[src/rtl/layer_mixer_if.sv]
// rtl/layer_mixer_if.sv - pixel/config/result bundle for the layer mixer
// Ports (master = pixel source side, slave = mixer side):
//   i_x/i_y/i_de/i_v_sync   pixel timing and coordinates
//   i_bg_rgb/i_layer_rgb    background and per-layer colours {r,g,b}
//   i_layer_hit             per-layer coverage of the current pixel
//   i_cfg_enable/i_cfg_blend requested layer enables / 50% blends
//   o_red/o_green/o_blue    composited pixel, o_x/o_y/o_de/o_v_sync aligned
//   o_collision             per-layer overlap flags for the previous frame
interface layer_mixer_if #(
  parameter int N_LAYERS = 4,
  parameter int CW       = 8,
  parameter int COORD_W  = 16
);
  logic [COORD_W-1:0]        i_x;
  logic [COORD_W-1:0]        i_y;
  logic                      i_de;
  logic                      i_v_sync;
  logic [3*CW-1:0]           i_bg_rgb;
  logic [N_LAYERS*3*CW-1:0]  i_layer_rgb;
  logic [N_LAYERS-1:0]       i_layer_hit;
  logic [N_LAYERS-1:0]       i_cfg_enable;
  logic [N_LAYERS-1:0]       i_cfg_blend;
  logic [CW-1:0]             o_red;
  logic [CW-1:0]             o_green;
  logic [CW-1:0]             o_blue;
  logic [COORD_W-1:0]        o_x;
  logic [COORD_W-1:0]        o_y;
  logic                      o_de;
  logic                      o_v_sync;
  logic [N_LAYERS-1:0]       o_collision;

  modport master (
    output i_x, i_y, i_de, i_v_sync, i_bg_rgb, i_layer_rgb, i_layer_hit,
           i_cfg_enable, i_cfg_blend,
    input  o_red, o_green, o_blue, o_x, o_y, o_de, o_v_sync, o_collision
  );

  modport slave (
    input  i_x, i_y, i_de, i_v_sync, i_bg_rgb, i_layer_rgb, i_layer_hit,
           i_cfg_enable, i_cfg_blend,
    output o_red, o_green, o_blue, o_x, o_y, o_de, o_v_sync, o_collision
  );
endinterface

[src/rtl/layer_mixer.sv]
// rtl/layer_mixer.sv - two-stage fixed-priority sprite layer compositor
// Ports:
//   i_clk    pixel clock
//   i_rst_n  asynchronous active-low reset
//   px       layer_mixer_if.slave: pixel inputs, shadowed config, outputs
module layer_mixer #(
  parameter int N_LAYERS = 4,
  parameter int CW       = 8,
  parameter int COORD_W  = 16
) (
  input  logic          i_clk,
  input  logic          i_rst_n,
  layer_mixer_if.slave  px
);

  localparam int PW = 3 * CW;

  logic                      vs_prev_q;
  logic [N_LAYERS-1:0]       act_en_q, act_bl_q;
  logic [N_LAYERS-1:0]       coll_acc_q, coll_q;

  logic [COORD_W-1:0]        s1_x_q, s1_y_q;
  logic                      s1_de_q, s1_vs_q;
  logic [PW-1:0]             s1_bg_q;
  logic [N_LAYERS*PW-1:0]    s1_layer_q;
  logic [N_LAYERS-1:0]       s1_eh_q, s1_bl_q;

  logic [COORD_W-1:0]        s2_x_q, s2_y_q;
  logic                      s2_de_q, s2_vs_q;
  logic [PW-1:0]             s2_rgb_q;

  logic                      boundary;
  logic [N_LAYERS-1:0]       en_d, bl_d, eh_d, contrib_d;
  logic [3:0]                hit_cnt;
  logic [PW-1:0]             rgb_d;
  logic [PW-1:0]             lyr;
  logic [CW:0]               sum;

  // Rising edge of v_sync marks the frame boundary; a new config takes
  // effect on that very cycle, so the shadow values are bypassed here.
  always_comb begin
    boundary  = px.i_v_sync & ~vs_prev_q;
    en_d      = boundary ? px.i_cfg_enable : act_en_q;
    bl_d      = boundary ? px.i_cfg_blend  : act_bl_q;
    eh_d      = px.i_layer_hit & en_d;
    hit_cnt   = '0;
    for (int k = 0; k < N_LAYERS; k++) begin
      hit_cnt = hit_cnt + 4'(eh_d[k]);
    end
    contrib_d = (px.i_de && hit_cnt >= 4'd2) ? eh_d : '0;
  end

  // Bottom-up painter's algorithm; blended layers average with whatever
  // is already accumulated beneath them, so blends may chain.
  always_comb begin
    rgb_d = s1_bg_q;
    lyr   = '0;
    sum   = '0;
    for (int k = N_LAYERS - 1; k >= 0; k--) begin
      lyr = s1_layer_q[k*PW +: PW];
      if (s1_eh_q[k]) begin
        if (s1_bl_q[k]) begin
          for (int c = 0; c < 3; c++) begin
            sum = {1'b0, rgb_d[c*CW +: CW]} + {1'b0, lyr[c*CW +: CW]};
            rgb_d[c*CW +: CW] = sum[CW:1];
          end
        end else begin
          rgb_d = lyr;
        end
      end
    end
    if (!s1_de_q) begin
      rgb_d = '0;
    end
  end

  always_ff @(posedge i_clk or negedge i_rst_n) begin
    if (!i_rst_n) begin
      vs_prev_q  <= 1'b0;
      act_en_q   <= '1;
      act_bl_q   <= '0;
      coll_acc_q <= '0;
      coll_q     <= '0;
      s1_x_q     <= '0;
      s1_y_q     <= '0;
      s1_de_q    <= 1'b0;
      s1_vs_q    <= 1'b0;
      s1_bg_q    <= '0;
      s1_layer_q <= '0;
      s1_eh_q    <= '0;
      s1_bl_q    <= '0;
      s2_x_q     <= '0;
      s2_y_q     <= '0;
      s2_de_q    <= 1'b0;
      s2_vs_q    <= 1'b0;
      s2_rgb_q   <= '0;
    end else begin
      vs_prev_q  <= px.i_v_sync;
      act_en_q   <= en_d;
      act_bl_q   <= bl_d;
      if (boundary) begin
        coll_q     <= coll_acc_q | contrib_d;
        coll_acc_q <= '0;
      end else begin
        coll_acc_q <= coll_acc_q | contrib_d;
      end
      s1_x_q     <= px.i_x;
      s1_y_q     <= px.i_y;
      s1_de_q    <= px.i_de;
      s1_vs_q    <= px.i_v_sync;
      s1_bg_q    <= px.i_bg_rgb;
      s1_layer_q <= px.i_layer_rgb;
      s1_eh_q    <= eh_d;
      s1_bl_q    <= bl_d;
      s2_x_q     <= s1_x_q;
      s2_y_q     <= s1_y_q;
      s2_de_q    <= s1_de_q;
      s2_vs_q    <= s1_vs_q;
      s2_rgb_q   <= rgb_d;
    end
  end

  assign px.o_red       = s2_rgb_q[2*CW +: CW];
  assign px.o_green     = s2_rgb_q[CW +: CW];
  assign px.o_blue      = s2_rgb_q[0 +: CW];
  assign px.o_x         = s2_x_q;
  assign px.o_y         = s2_y_q;
  assign px.o_de        = s2_de_q;
  assign px.o_v_sync    = s2_vs_q;
  assign px.o_collision = coll_q;

endmodule

[src/flat_wrapper.sv]
// flat-port wrapper written by rule: the top's interface ports become plain ports
module layer_mixer_flat 
#(
  parameter int N_LAYERS = 4,
  parameter int CW       = 8,
  parameter int COORD_W  = 16
)
  (i_clk, i_rst_n, px_i_x, px_i_y, px_i_de, px_i_v_sync, px_i_bg_rgb, px_i_layer_rgb, px_i_layer_hit, px_i_cfg_enable, px_i_cfg_blend, px_o_red, px_o_green, px_o_blue, px_o_x, px_o_y, px_o_de, px_o_v_sync, px_o_collision);
  layer_mixer_if #(.N_LAYERS(N_LAYERS), .CW(CW), .COORD_W(COORD_W)) px_i ();
  input  logic i_clk;
  input  logic i_rst_n;
  input wire logic [$bits(px_i.i_x)-1:0] px_i_x;
  input wire logic [$bits(px_i.i_y)-1:0] px_i_y;
  input wire logic [$bits(px_i.i_de)-1:0] px_i_de;
  input wire logic [$bits(px_i.i_v_sync)-1:0] px_i_v_sync;
  input wire logic [$bits(px_i.i_bg_rgb)-1:0] px_i_bg_rgb;
  input wire logic [$bits(px_i.i_layer_rgb)-1:0] px_i_layer_rgb;
  input wire logic [$bits(px_i.i_layer_hit)-1:0] px_i_layer_hit;
  input wire logic [$bits(px_i.i_cfg_enable)-1:0] px_i_cfg_enable;
  input wire logic [$bits(px_i.i_cfg_blend)-1:0] px_i_cfg_blend;
  output wire logic [$bits(px_i.o_red)-1:0] px_o_red;
  output wire logic [$bits(px_i.o_green)-1:0] px_o_green;
  output wire logic [$bits(px_i.o_blue)-1:0] px_o_blue;
  output wire logic [$bits(px_i.o_x)-1:0] px_o_x;
  output wire logic [$bits(px_i.o_y)-1:0] px_o_y;
  output wire logic [$bits(px_i.o_de)-1:0] px_o_de;
  output wire logic [$bits(px_i.o_v_sync)-1:0] px_o_v_sync;
  output wire logic [$bits(px_i.o_collision)-1:0] px_o_collision;
  assign px_i.i_x = px_i_x;
  assign px_i.i_y = px_i_y;
  assign px_i.i_de = px_i_de;
  assign px_i.i_v_sync = px_i_v_sync;
  assign px_i.i_bg_rgb = px_i_bg_rgb;
  assign px_i.i_layer_rgb = px_i_layer_rgb;
  assign px_i.i_layer_hit = px_i_layer_hit;
  assign px_i.i_cfg_enable = px_i_cfg_enable;
  assign px_i.i_cfg_blend = px_i_cfg_blend;
  assign px_o_red = px_i.o_red;
  assign px_o_green = px_i.o_green;
  assign px_o_blue = px_i.o_blue;
  assign px_o_x = px_i.o_x;
  assign px_o_y = px_i.o_y;
  assign px_o_de = px_i.o_de;
  assign px_o_v_sync = px_i.o_v_sync;
  assign px_o_collision = px_i.o_collision;
  layer_mixer #(.N_LAYERS(N_LAYERS), .CW(CW), .COORD_W(COORD_W)) u_core (.i_clk(i_clk), .i_rst_n(i_rst_n), .px(px_i));
endmodule
[config.mk]
export PLATFORM = ihp-sg13g2
export DESIGN_NAME = layer_mixer_flat
export DESIGN_NICKNAME = d
export VERILOG_FILES = /design/src/rtl/layer_mixer_if.sv /design/src/rtl/layer_mixer.sv /design/src/flat_wrapper.sv
export SDC_FILE = /design/constraint.sdc
export NUM_CORES = 1
export LEC_CHECK = 0
export BUFFER_PORTS_ARGS = -buffer_cell sg13g2_buf_2
export CAP_MARGIN = 15
export CORE_AREA = 18 18 359 362
export CTS_BUF_LIST = sg13g2_buf_2 sg13g2_buf_4 sg13g2_buf_8
export DETAILED_ROUTE_END_ITERATION = 16
export DIE_AREA = 0 0 377 380
export PLACE_DENSITY = 0.51
export SKIP_CTS_REPAIR_TIMING = 1
export SLEW_MARGIN = 15
export SYNTH_ARGS = -nofsm -noshare
export SYNTH_HDL_FRONTEND = slang
export SYNTH_SLANG_ARGS = --single-unit
[constraint.sdc]
create_clock -name i_clk -period 4 [get_ports i_clk]
set_input_delay 0.6 -clock i_clk [delete_from_list [all_inputs] [get_ports i_clk]]
set_output_delay 0.6 -clock i_clk [all_outputs]
set_load 0.02 [all_outputs]
==> impl_metrics.csv, run 1 <==
group,metric,value,unit
clocking,cts_made_buffers,39,
clocking,htreeDepth,3,
place,portBuffers,229,
critical_path,crit_slowest_cell,"a221oi_1",
logic_synthesis,synth_area_leader_cell,"dfrbpq_1",
logic_synthesis,netlist-cell-type-count,40,
global_route,grt_max_degree,9,
power,report.power.total,6720,uW
power,switchingPower,1920,uW
place,place.gp.congestion,0.503,
timing,fin_crit,3.75,ns
power,seq_power_share,50.0,%
power,p_clk_share,20.5,%
timing,setup_slack,0.250,ns
logic_synthesis,netlist_instances,2344,
place,hpwlAfterDp,70200,um
logic_synthesis,ys_warn_count,1,
run,maxCapViolations,0,
power,ir_drop,3100,uV
timing,post-route-period-util,93.7,%
critical_path,cp-start-kind,"flip-flop",
detailed_routing,dr.pass1.iters,5,
power,pwr-share-comb,29.4,%
timing,tightest_slew,0.362,ns
cells_and_area,antenna-diode-count,0,
clocking,tritoncts_num_sinks,232,
logic_synthesis,ys_top_cells_by_area,"dfrbpq_1, o21ai_1, a221oi_1",
critical_path,crit_chain,"buf_2, and2_1, buf_2, and4_1, or3_1, a221oi_1, buf_1, nor4_1, or3_1, a221oi_1, a22oi_1, a21o_2, a221oi_1, buf_2, nor3_1, a221oi_1, and2_1, a221oi_1, buf_2, o21ai_1, nand2_1, a221oi_1, or3_1",
critical_path,critPathMaxStageDelay,0.27,ns
detailed_routing,avgRoutedWirePerCell,33.1,um
floorplan,taps,0,
critical_path,r2r_end,"u_core.s2_rgb_q[15]",
detailed_routing,drc,0,
critical_path,end_kind,"flip-flop",
detailed_routing,vias,17898,
logic_synthesis,synth_nets,2512,
critical_path,cp_common_cell,"a221oi_1",
global_route,grt_pass1_wl,127000,um
cells_and_area,utilization,29.9,%
floorplan,start_util,27.9,%
hold_path,hold_depth,0,
timing,grt_setup_unrepaired,"yes",
cells_and_area,nets,2757,
global_route,antenna_found_initial,0,
logic_synthesis,synthFlopType,"dfrbpq_1",
timing,whs,0.191,ns
power,power_density,194,nW/um^2
cells_and_area,fill_cells,7994,
power,power.internal,4800,uW
critical_path,reg2reg_depth,23,
logic_synthesis,synth_area,32300,sq um
clocking,cts-root-buf,"buf_8",
logic_synthesis,syn_area_per_cell,13.8,sq um
clocking,clock_tree.buffer_depth,3,
logic_synthesis,ys_ff_latch,232,
timing,slew_viol_final,0,
floorplan,die-area,143000,sq um
logic_synthesis,ys_top_cells_by_count,"dfrbpq_1, o21ai_1, nor2_1, buf_1, nand2_1",
power,swShare,28.6,%
logic_synthesis,yosysSeqAreaShare,35.2,%
cells_and_area,drive_above_1_share,14.4,%
hold_path,min_to,"u_core.px.o_y[11]",
hold_path,hold_path_startpoint,"u_core.s1_y_q[11]",
critical_path,rrSetupSlack,0.25,ns
outcome,run_status,"finished clean",
floorplan,io_pins,230,
cells_and_area,syn2layout_area_growth,6.93,%
detailed_routing,drtIter0Drc,1309,
global_route,grt_usage,7.59,%
timing,setup_viol,0,
global_route,grt_remaining_overflow,0,
timing,clock_skew,0.0189,ns
power,p_leak,5.19,uW
clocking,cts_tree,"built",
timing,max_freq,267,MHz
timing,finalHoldViolCount,0,
global_route,grt_pass1_vias,17225,
critical_path,path_class,"flip-flop to flip-flop",
timing,drv_fanout,0,
place,postPlaceCellArea,33100,sq um
critical_path,r2r-start,"u_core.act_bl_q[3]",
critical_path,cp.required,4.19,ns
logic_synthesis,synth_most_common_cell,"dfrbpq_1",
floorplan,die_y,380,um
floorplan,core,116000,sq um
logic_synthesis,yosysTopAreaCellShare,35.2,%
clocking,clk_latency,0.31,ns
clocking,clk_pin_slew,0.04,ns
critical_path,cp_max_fo,8,
floorplan,die_w,377,um
critical_path,arrival,3.94,ns
floorplan,std_cell_rows,90,
detailed_routing,drtAntennaViolNets,0,
hold_path,hold_path.class,"flip-flop to flip-flop",
cells_and_area,final_area,34600,sq um
detailed_routing,wl,86000,um
place,dp_slack,0.138,ns
timing,slew_headroom,85.6,%
detailed_routing,routed_via_density,6.90,
[area by class of cell]
| type | count | area [sq um] | share of cell area [%] |
|---|---|---|---|
| repair buffers | 540 | 4460 | 12.9 |
| clock buffers | 41 | 967 | 2.80 |
| multi-input cells | 1681 | 17200 | 49.8 |
| flip-flops and latches | 232 | 11400 | 32.9 |
| inverters | 95 | 519 | 1.50 |
| clock inverters | 5 | 32.7 | 0.0945 |
[through the flow]
stage / TNS [ns] / cells
floorplan: 0 / 2344
finish: 0 / 2594
detailed placement: 0 / 2499
global placement: 0 / 2499
global route: -0.149 / 2594
CTS: 0 / 2545
[power groups by stage]
| stage | Sequential, uW | Combinational (uW) | Clock, uW |
|---|---|---|---|
| CTS | 3370 | 1910 | 1410 |
| global placement | 3390 | 1870 | 0 |
| detailed placement | 3390 | 1910 | 0 |
| floorplan | 3360 | 1460 | 0 |
| finish | 3360 | 1980 | 1380 |
| global route | 3380 | 2180 | 1510 |
[how the worst max path moves through the flow]
stage	start	to	depth (start not counted)	slack [ns]
3_5_place_dp	u_core.s1_eh_q[3]	u_core.s2_rgb_q[6]	21	0.14
3_3_place_gp	u_core.s1_eh_q[3]	u_core.s2_rgb_q[14]	23	0.24
6_report	u_core.act_bl_q[3]	u_core.s2_rgb_q[15]	23	0.25
5_1_grt	u_core.act_bl_q[3]	u_core.s2_rgb_q[15]	23	-0.06
4_1_cts	u_core.s1_eh_q[3]	u_core.s2_rgb_q[15]	23	0.12
2_1_floorplan	u_core.s1_layer_q[73]	u_core.s2_rgb_q[5]	25	0.69
[registers in the layout (all words and copies together), names as in the netlist, 16 cells and up]
register and count:
u_core.px.o_y 16, u_core.px.o_x 16, u_core.s2_rgb_q 24, u_core.s1_layer_q 96
u_core.s1_y_q 16, u_core.s1_bg_q 24, u_core.s1_x_q 16
[cells by family (layout without fill, tap and decap cells)]
family / Yosys count / after routing / share of synthesized area, %
compound gates: 571 / 571 / 19.1
flops: 232 / 232 / 35.2
xor+xnor: 70 / 70 / 3.14
buf+inv: 431 / 681 / 11.7
mux: 22 / 22 / 1.30
simple gates: 1018 / 1018 / 29.6
[per-layer routing]
layer | global-route usage [%] | routed length [um] | share of wire, % | vias up
Metal5 | 0 | 38 | 0.044 | -
Metal3 | 11.7 | 37000 | 43 | 738
Metal2 | 19.0 | 44500 | 52 | 8274
Metal1 | - | - | - | 8876
Metal4 | 0.390 | 4440 | 5.2 | 10
[cells in the final DEF (no fill, tap or decap), drive strengths merged]
cell	count
xor2	25
inv	100
nand2	185
a22oi	48
and3	36
buf	581
nor2	197
or4	25
mux4	1
a221oi	113
mux2	21
dfrbpq	232
a21oi	144
o21ai	200
nand2b	41
nand3b	23
and2	68
nand3	109
a21o	66
nor4	52
nor2b	24
or3	37
xnor2	45
and4	27
nor3	98
nand4	56
or2	40
[critical path, delay by kind of cell (launching register included)]
family,cells,cell delay (ns)
and+or+nand+nor,9,1.06
DFF,1,0.22
AOI/OAI and AO/OA,9,1.68
buffers and inverters,5,0.64
Power figures use the tool's default switching activity.
==> inputs of run 2 (changes only) <==
--- a/config.mk
+++ b/config.mk
@@ -5,7 +5,7 @@
 export SDC_FILE = /design/constraint.sdc
 export NUM_CORES = 1
 export LEC_CHECK = 0
-export BUFFER_PORTS_ARGS = -buffer_cell sg13g2_buf_2
+export BUFFER_PORTS_ARGS = -buffer_cell sg13g2_buf_1
 export CAP_MARGIN = 15
 export CORE_AREA = 18 18 359 362
 export CTS_BUF_LIST = sg13g2_buf_2 sg13g2_buf_4 sg13g2_buf_8
==> run 2 against run 1 <==
  * Non-clock buffer count decreased by 12
  * Via count up 0.79%
  * First-iteration DRC count fell by 15%
  * Die area did not move
  * Final cell count decreased by 0.39%
  * Setup slack worse by 0.12 ns
  * Sequential power about the same
  * Clock skew down 0.0040 ns
  * Core utilization is 0.49 points lower
  * Hold slack better by 0.00051 ns
  * Maximum frequency is 3.1% lower
  * Largest cell class unchanged
  * Highest routed layer unchanged
==> impl_metrics.csv, run 2 (same netlist as run 1, synthesis figures left out) <==
group,metric,value,unit
hold_path,hold_path.class,"flip-flop to flip-flop",
cells_and_area,regMostFlops,"u_core.s1_layer_q",
place,place.gp.congestion,0.506,
critical_path,r2r-start,"u_core.s1_layer_q[73]",
critical_path,crit_chain,"xor2_1, mux2_1, a221oi_1, a221oi_1, buf_1, or4_1, a221oi_1, nor4_2, a221oi_1, buf_1, nor3_2, or4_1, nand3_1, nand3_1, buf_1, mux2_1, nand3b_1, buf_1, o21ai_1, o21ai_1, and3_1, nor4_2",
cells_and_area,regArea,11400,sq um
critical_path,cp-start-kind,"flip-flop",
global_route,grt_pass1_wl,127000,um
floorplan,die_w,377,um
clocking,cts_tree,"built",
clocking,clk_latency,0.32,ns
place,postPlaceCellArea,32700,sq um
timing,tightest_slew,0.456,ns
critical_path,arrival,4.03,ns
timing,clock_skew,0.0149,ns
global_route,grt_max_degree,9,
cells_and_area,largest_register_ffs,96,
power,p_leak,5.22,uW
clocking,clock_tree.buffer_depth,3,
detailed_routing,dr.pass1.iters,5,
detailed_routing,metal3_length,37400,um
timing,setup_viol,0,
global_route,antenna_found_initial,1,
timing,fin_setup_tns,0,ns
critical_path,cp-startpoint,"u_core.s1_layer_q[73]",
cells_and_area,layout_commonest_cell,"buf_1",
floorplan,die-area,143000,sq um
cells_and_area,nets,2745,
detailed_routing,vias,18039,
critical_path,cp.required,4.16,ns
critical_path,end_kind,"flip-flop",
floorplan,core,116000,sq um
critical_path,cp_max_fo,8,
detailed_routing,drtIter0Drc,1118,
detailed_routing,drt-metal2-wl,43800,um
timing,max_freq,259,MHz
detailed_routing,routed_via_density,6.98,
clocking,cts_made_buffers,39,
detailed_routing,wl_metal4,4610,um
floorplan,io_pins,230,
timing,post-route-period-util,96.7,%
floorplan,start_util,27.9,%
detailed_routing,avgRoutedWirePerCell,33.2,um
cells_and_area,mostFrequentLayoutCells,"buf_1, dfrbpq_1, o21ai_1",
global_route,grt_pass1_vias,17282,
global_route,grt_usage,7.62,%
power,report.power.total,6670,uW
place,portBuffers,229,
power,power_density,196,nW/um^2
run,maxCapViolations,0,
timing,slew_viol_final,0,
cells_and_area,fill_cells,7934,
critical_path,reg2reg_depth,22,
timing,drv_fanout,0,
cells_and_area,final_area,34000,sq um
floorplan,std_cell_rows,90,
timing,slew_headroom,81.8,%
outcome,run_status,"finished clean",
floorplan,die_y,380,um
cells_and_area,antenna-diode-count,0,
cells_and_area,drive_above_1_share,5.07,%
cells_and_area,reg.largest.list,"u_core.s1_layer_q x96, u_core.s1_bg_q x24, u_core.s2_rgb_q x24",
global_route,grt_remaining_overflow,0,
cells_and_area,syn2layout_area_growth,5.18,%
detailed_routing,drc,0,
timing,finalHoldViolCount,0,
floorplan,taps,0,
place,hpwlAfterDp,70200,um
clocking,htreeDepth,3,
critical_path,path_class,"flip-flop to flip-flop",
detailed_routing,wl,85900,um
clocking,tritoncts_num_sinks,232,
hold_path,hold_depth,0,
clocking,cts-root-buf,"buf_8",
timing,fin_crit,3.87,ns
detailed_routing,drtAntennaViolNets,0,
critical_path,crit_slowest_cell,"a221oi_1",
cells_and_area,multi_input_area,17200,sq um
detailed_routing,highest_layer,"Metal5",
hold_path,hold_path_startpoint,"u_core.s1_x_q[7]",
power,ir_drop,4620,uV
critical_path,critPathMaxStageDelay,0.29,ns
clocking,clk_pin_slew,0.03,ns
run 2: cell type report:
type	count	share of cell area (%)
Multi-Input combinational cell	1681	50.5
Sequential cell	232	33.4
Timing Repair Buffer	528	11.6
Clock buffer	41	2.84
Inverter	95	1.53
Clock inverter	7	0.117
run 2: metrics by stage:
stage                     hold slack, ns  instances  setup slack (ns)  utilization [%]
after floorplan                    0.184       2344             0.688                -
after global placement             0.184       2500            0.0919             28.2
after detailed placement           0.185       2500            0.0770             28.2
after CTS                          0.195       2548            0.0309             29.1
after global routing               0.195       2584          -0.00465             29.4
final                              0.192       2584             0.132             29.4
run 2: path summary, 6_finish.rpt:
path / end / slack (ns)
setup / recovery: u_core.s2_rgb_q[6] / 0.13
hold / removal: u_core.px.o_x[7] / 0.19
setup reg to reg: u_core.s2_rgb_q[6] / 0.13
hold reg to reg: u_core.px.o_x[7] / 0.19
max in group asynchronous: u_core.s2_rgb_q[18] / 2.41
min in group asynchronous: u_core.s1_layer_q[63] / 0.67
run 2: critical path: cells and delay by family (launching register included):
family	cells	cell delay [ns]
AOI/OAI and AO/OA	6	1.09
xor gates and xnor gates	1	0.22
buffers and inverters	4	0.54
DFF	1	0.27
muxes	2	0.33
and+or+nand+nor	9	1.27
run 2: routing by layer:
layer,GRT usage (%),up-vias
Metal1,-,8864
Metal2,19.2,8443
Metal3,11.8,730
Metal4,0.296,2
Metal5,0,-
run 2: report_power, final:
group,internal (uW),switching [uW],total (uW)
clock,761,619,1390
combinational,725,1200,1930
sequential,3270,93.3,3360
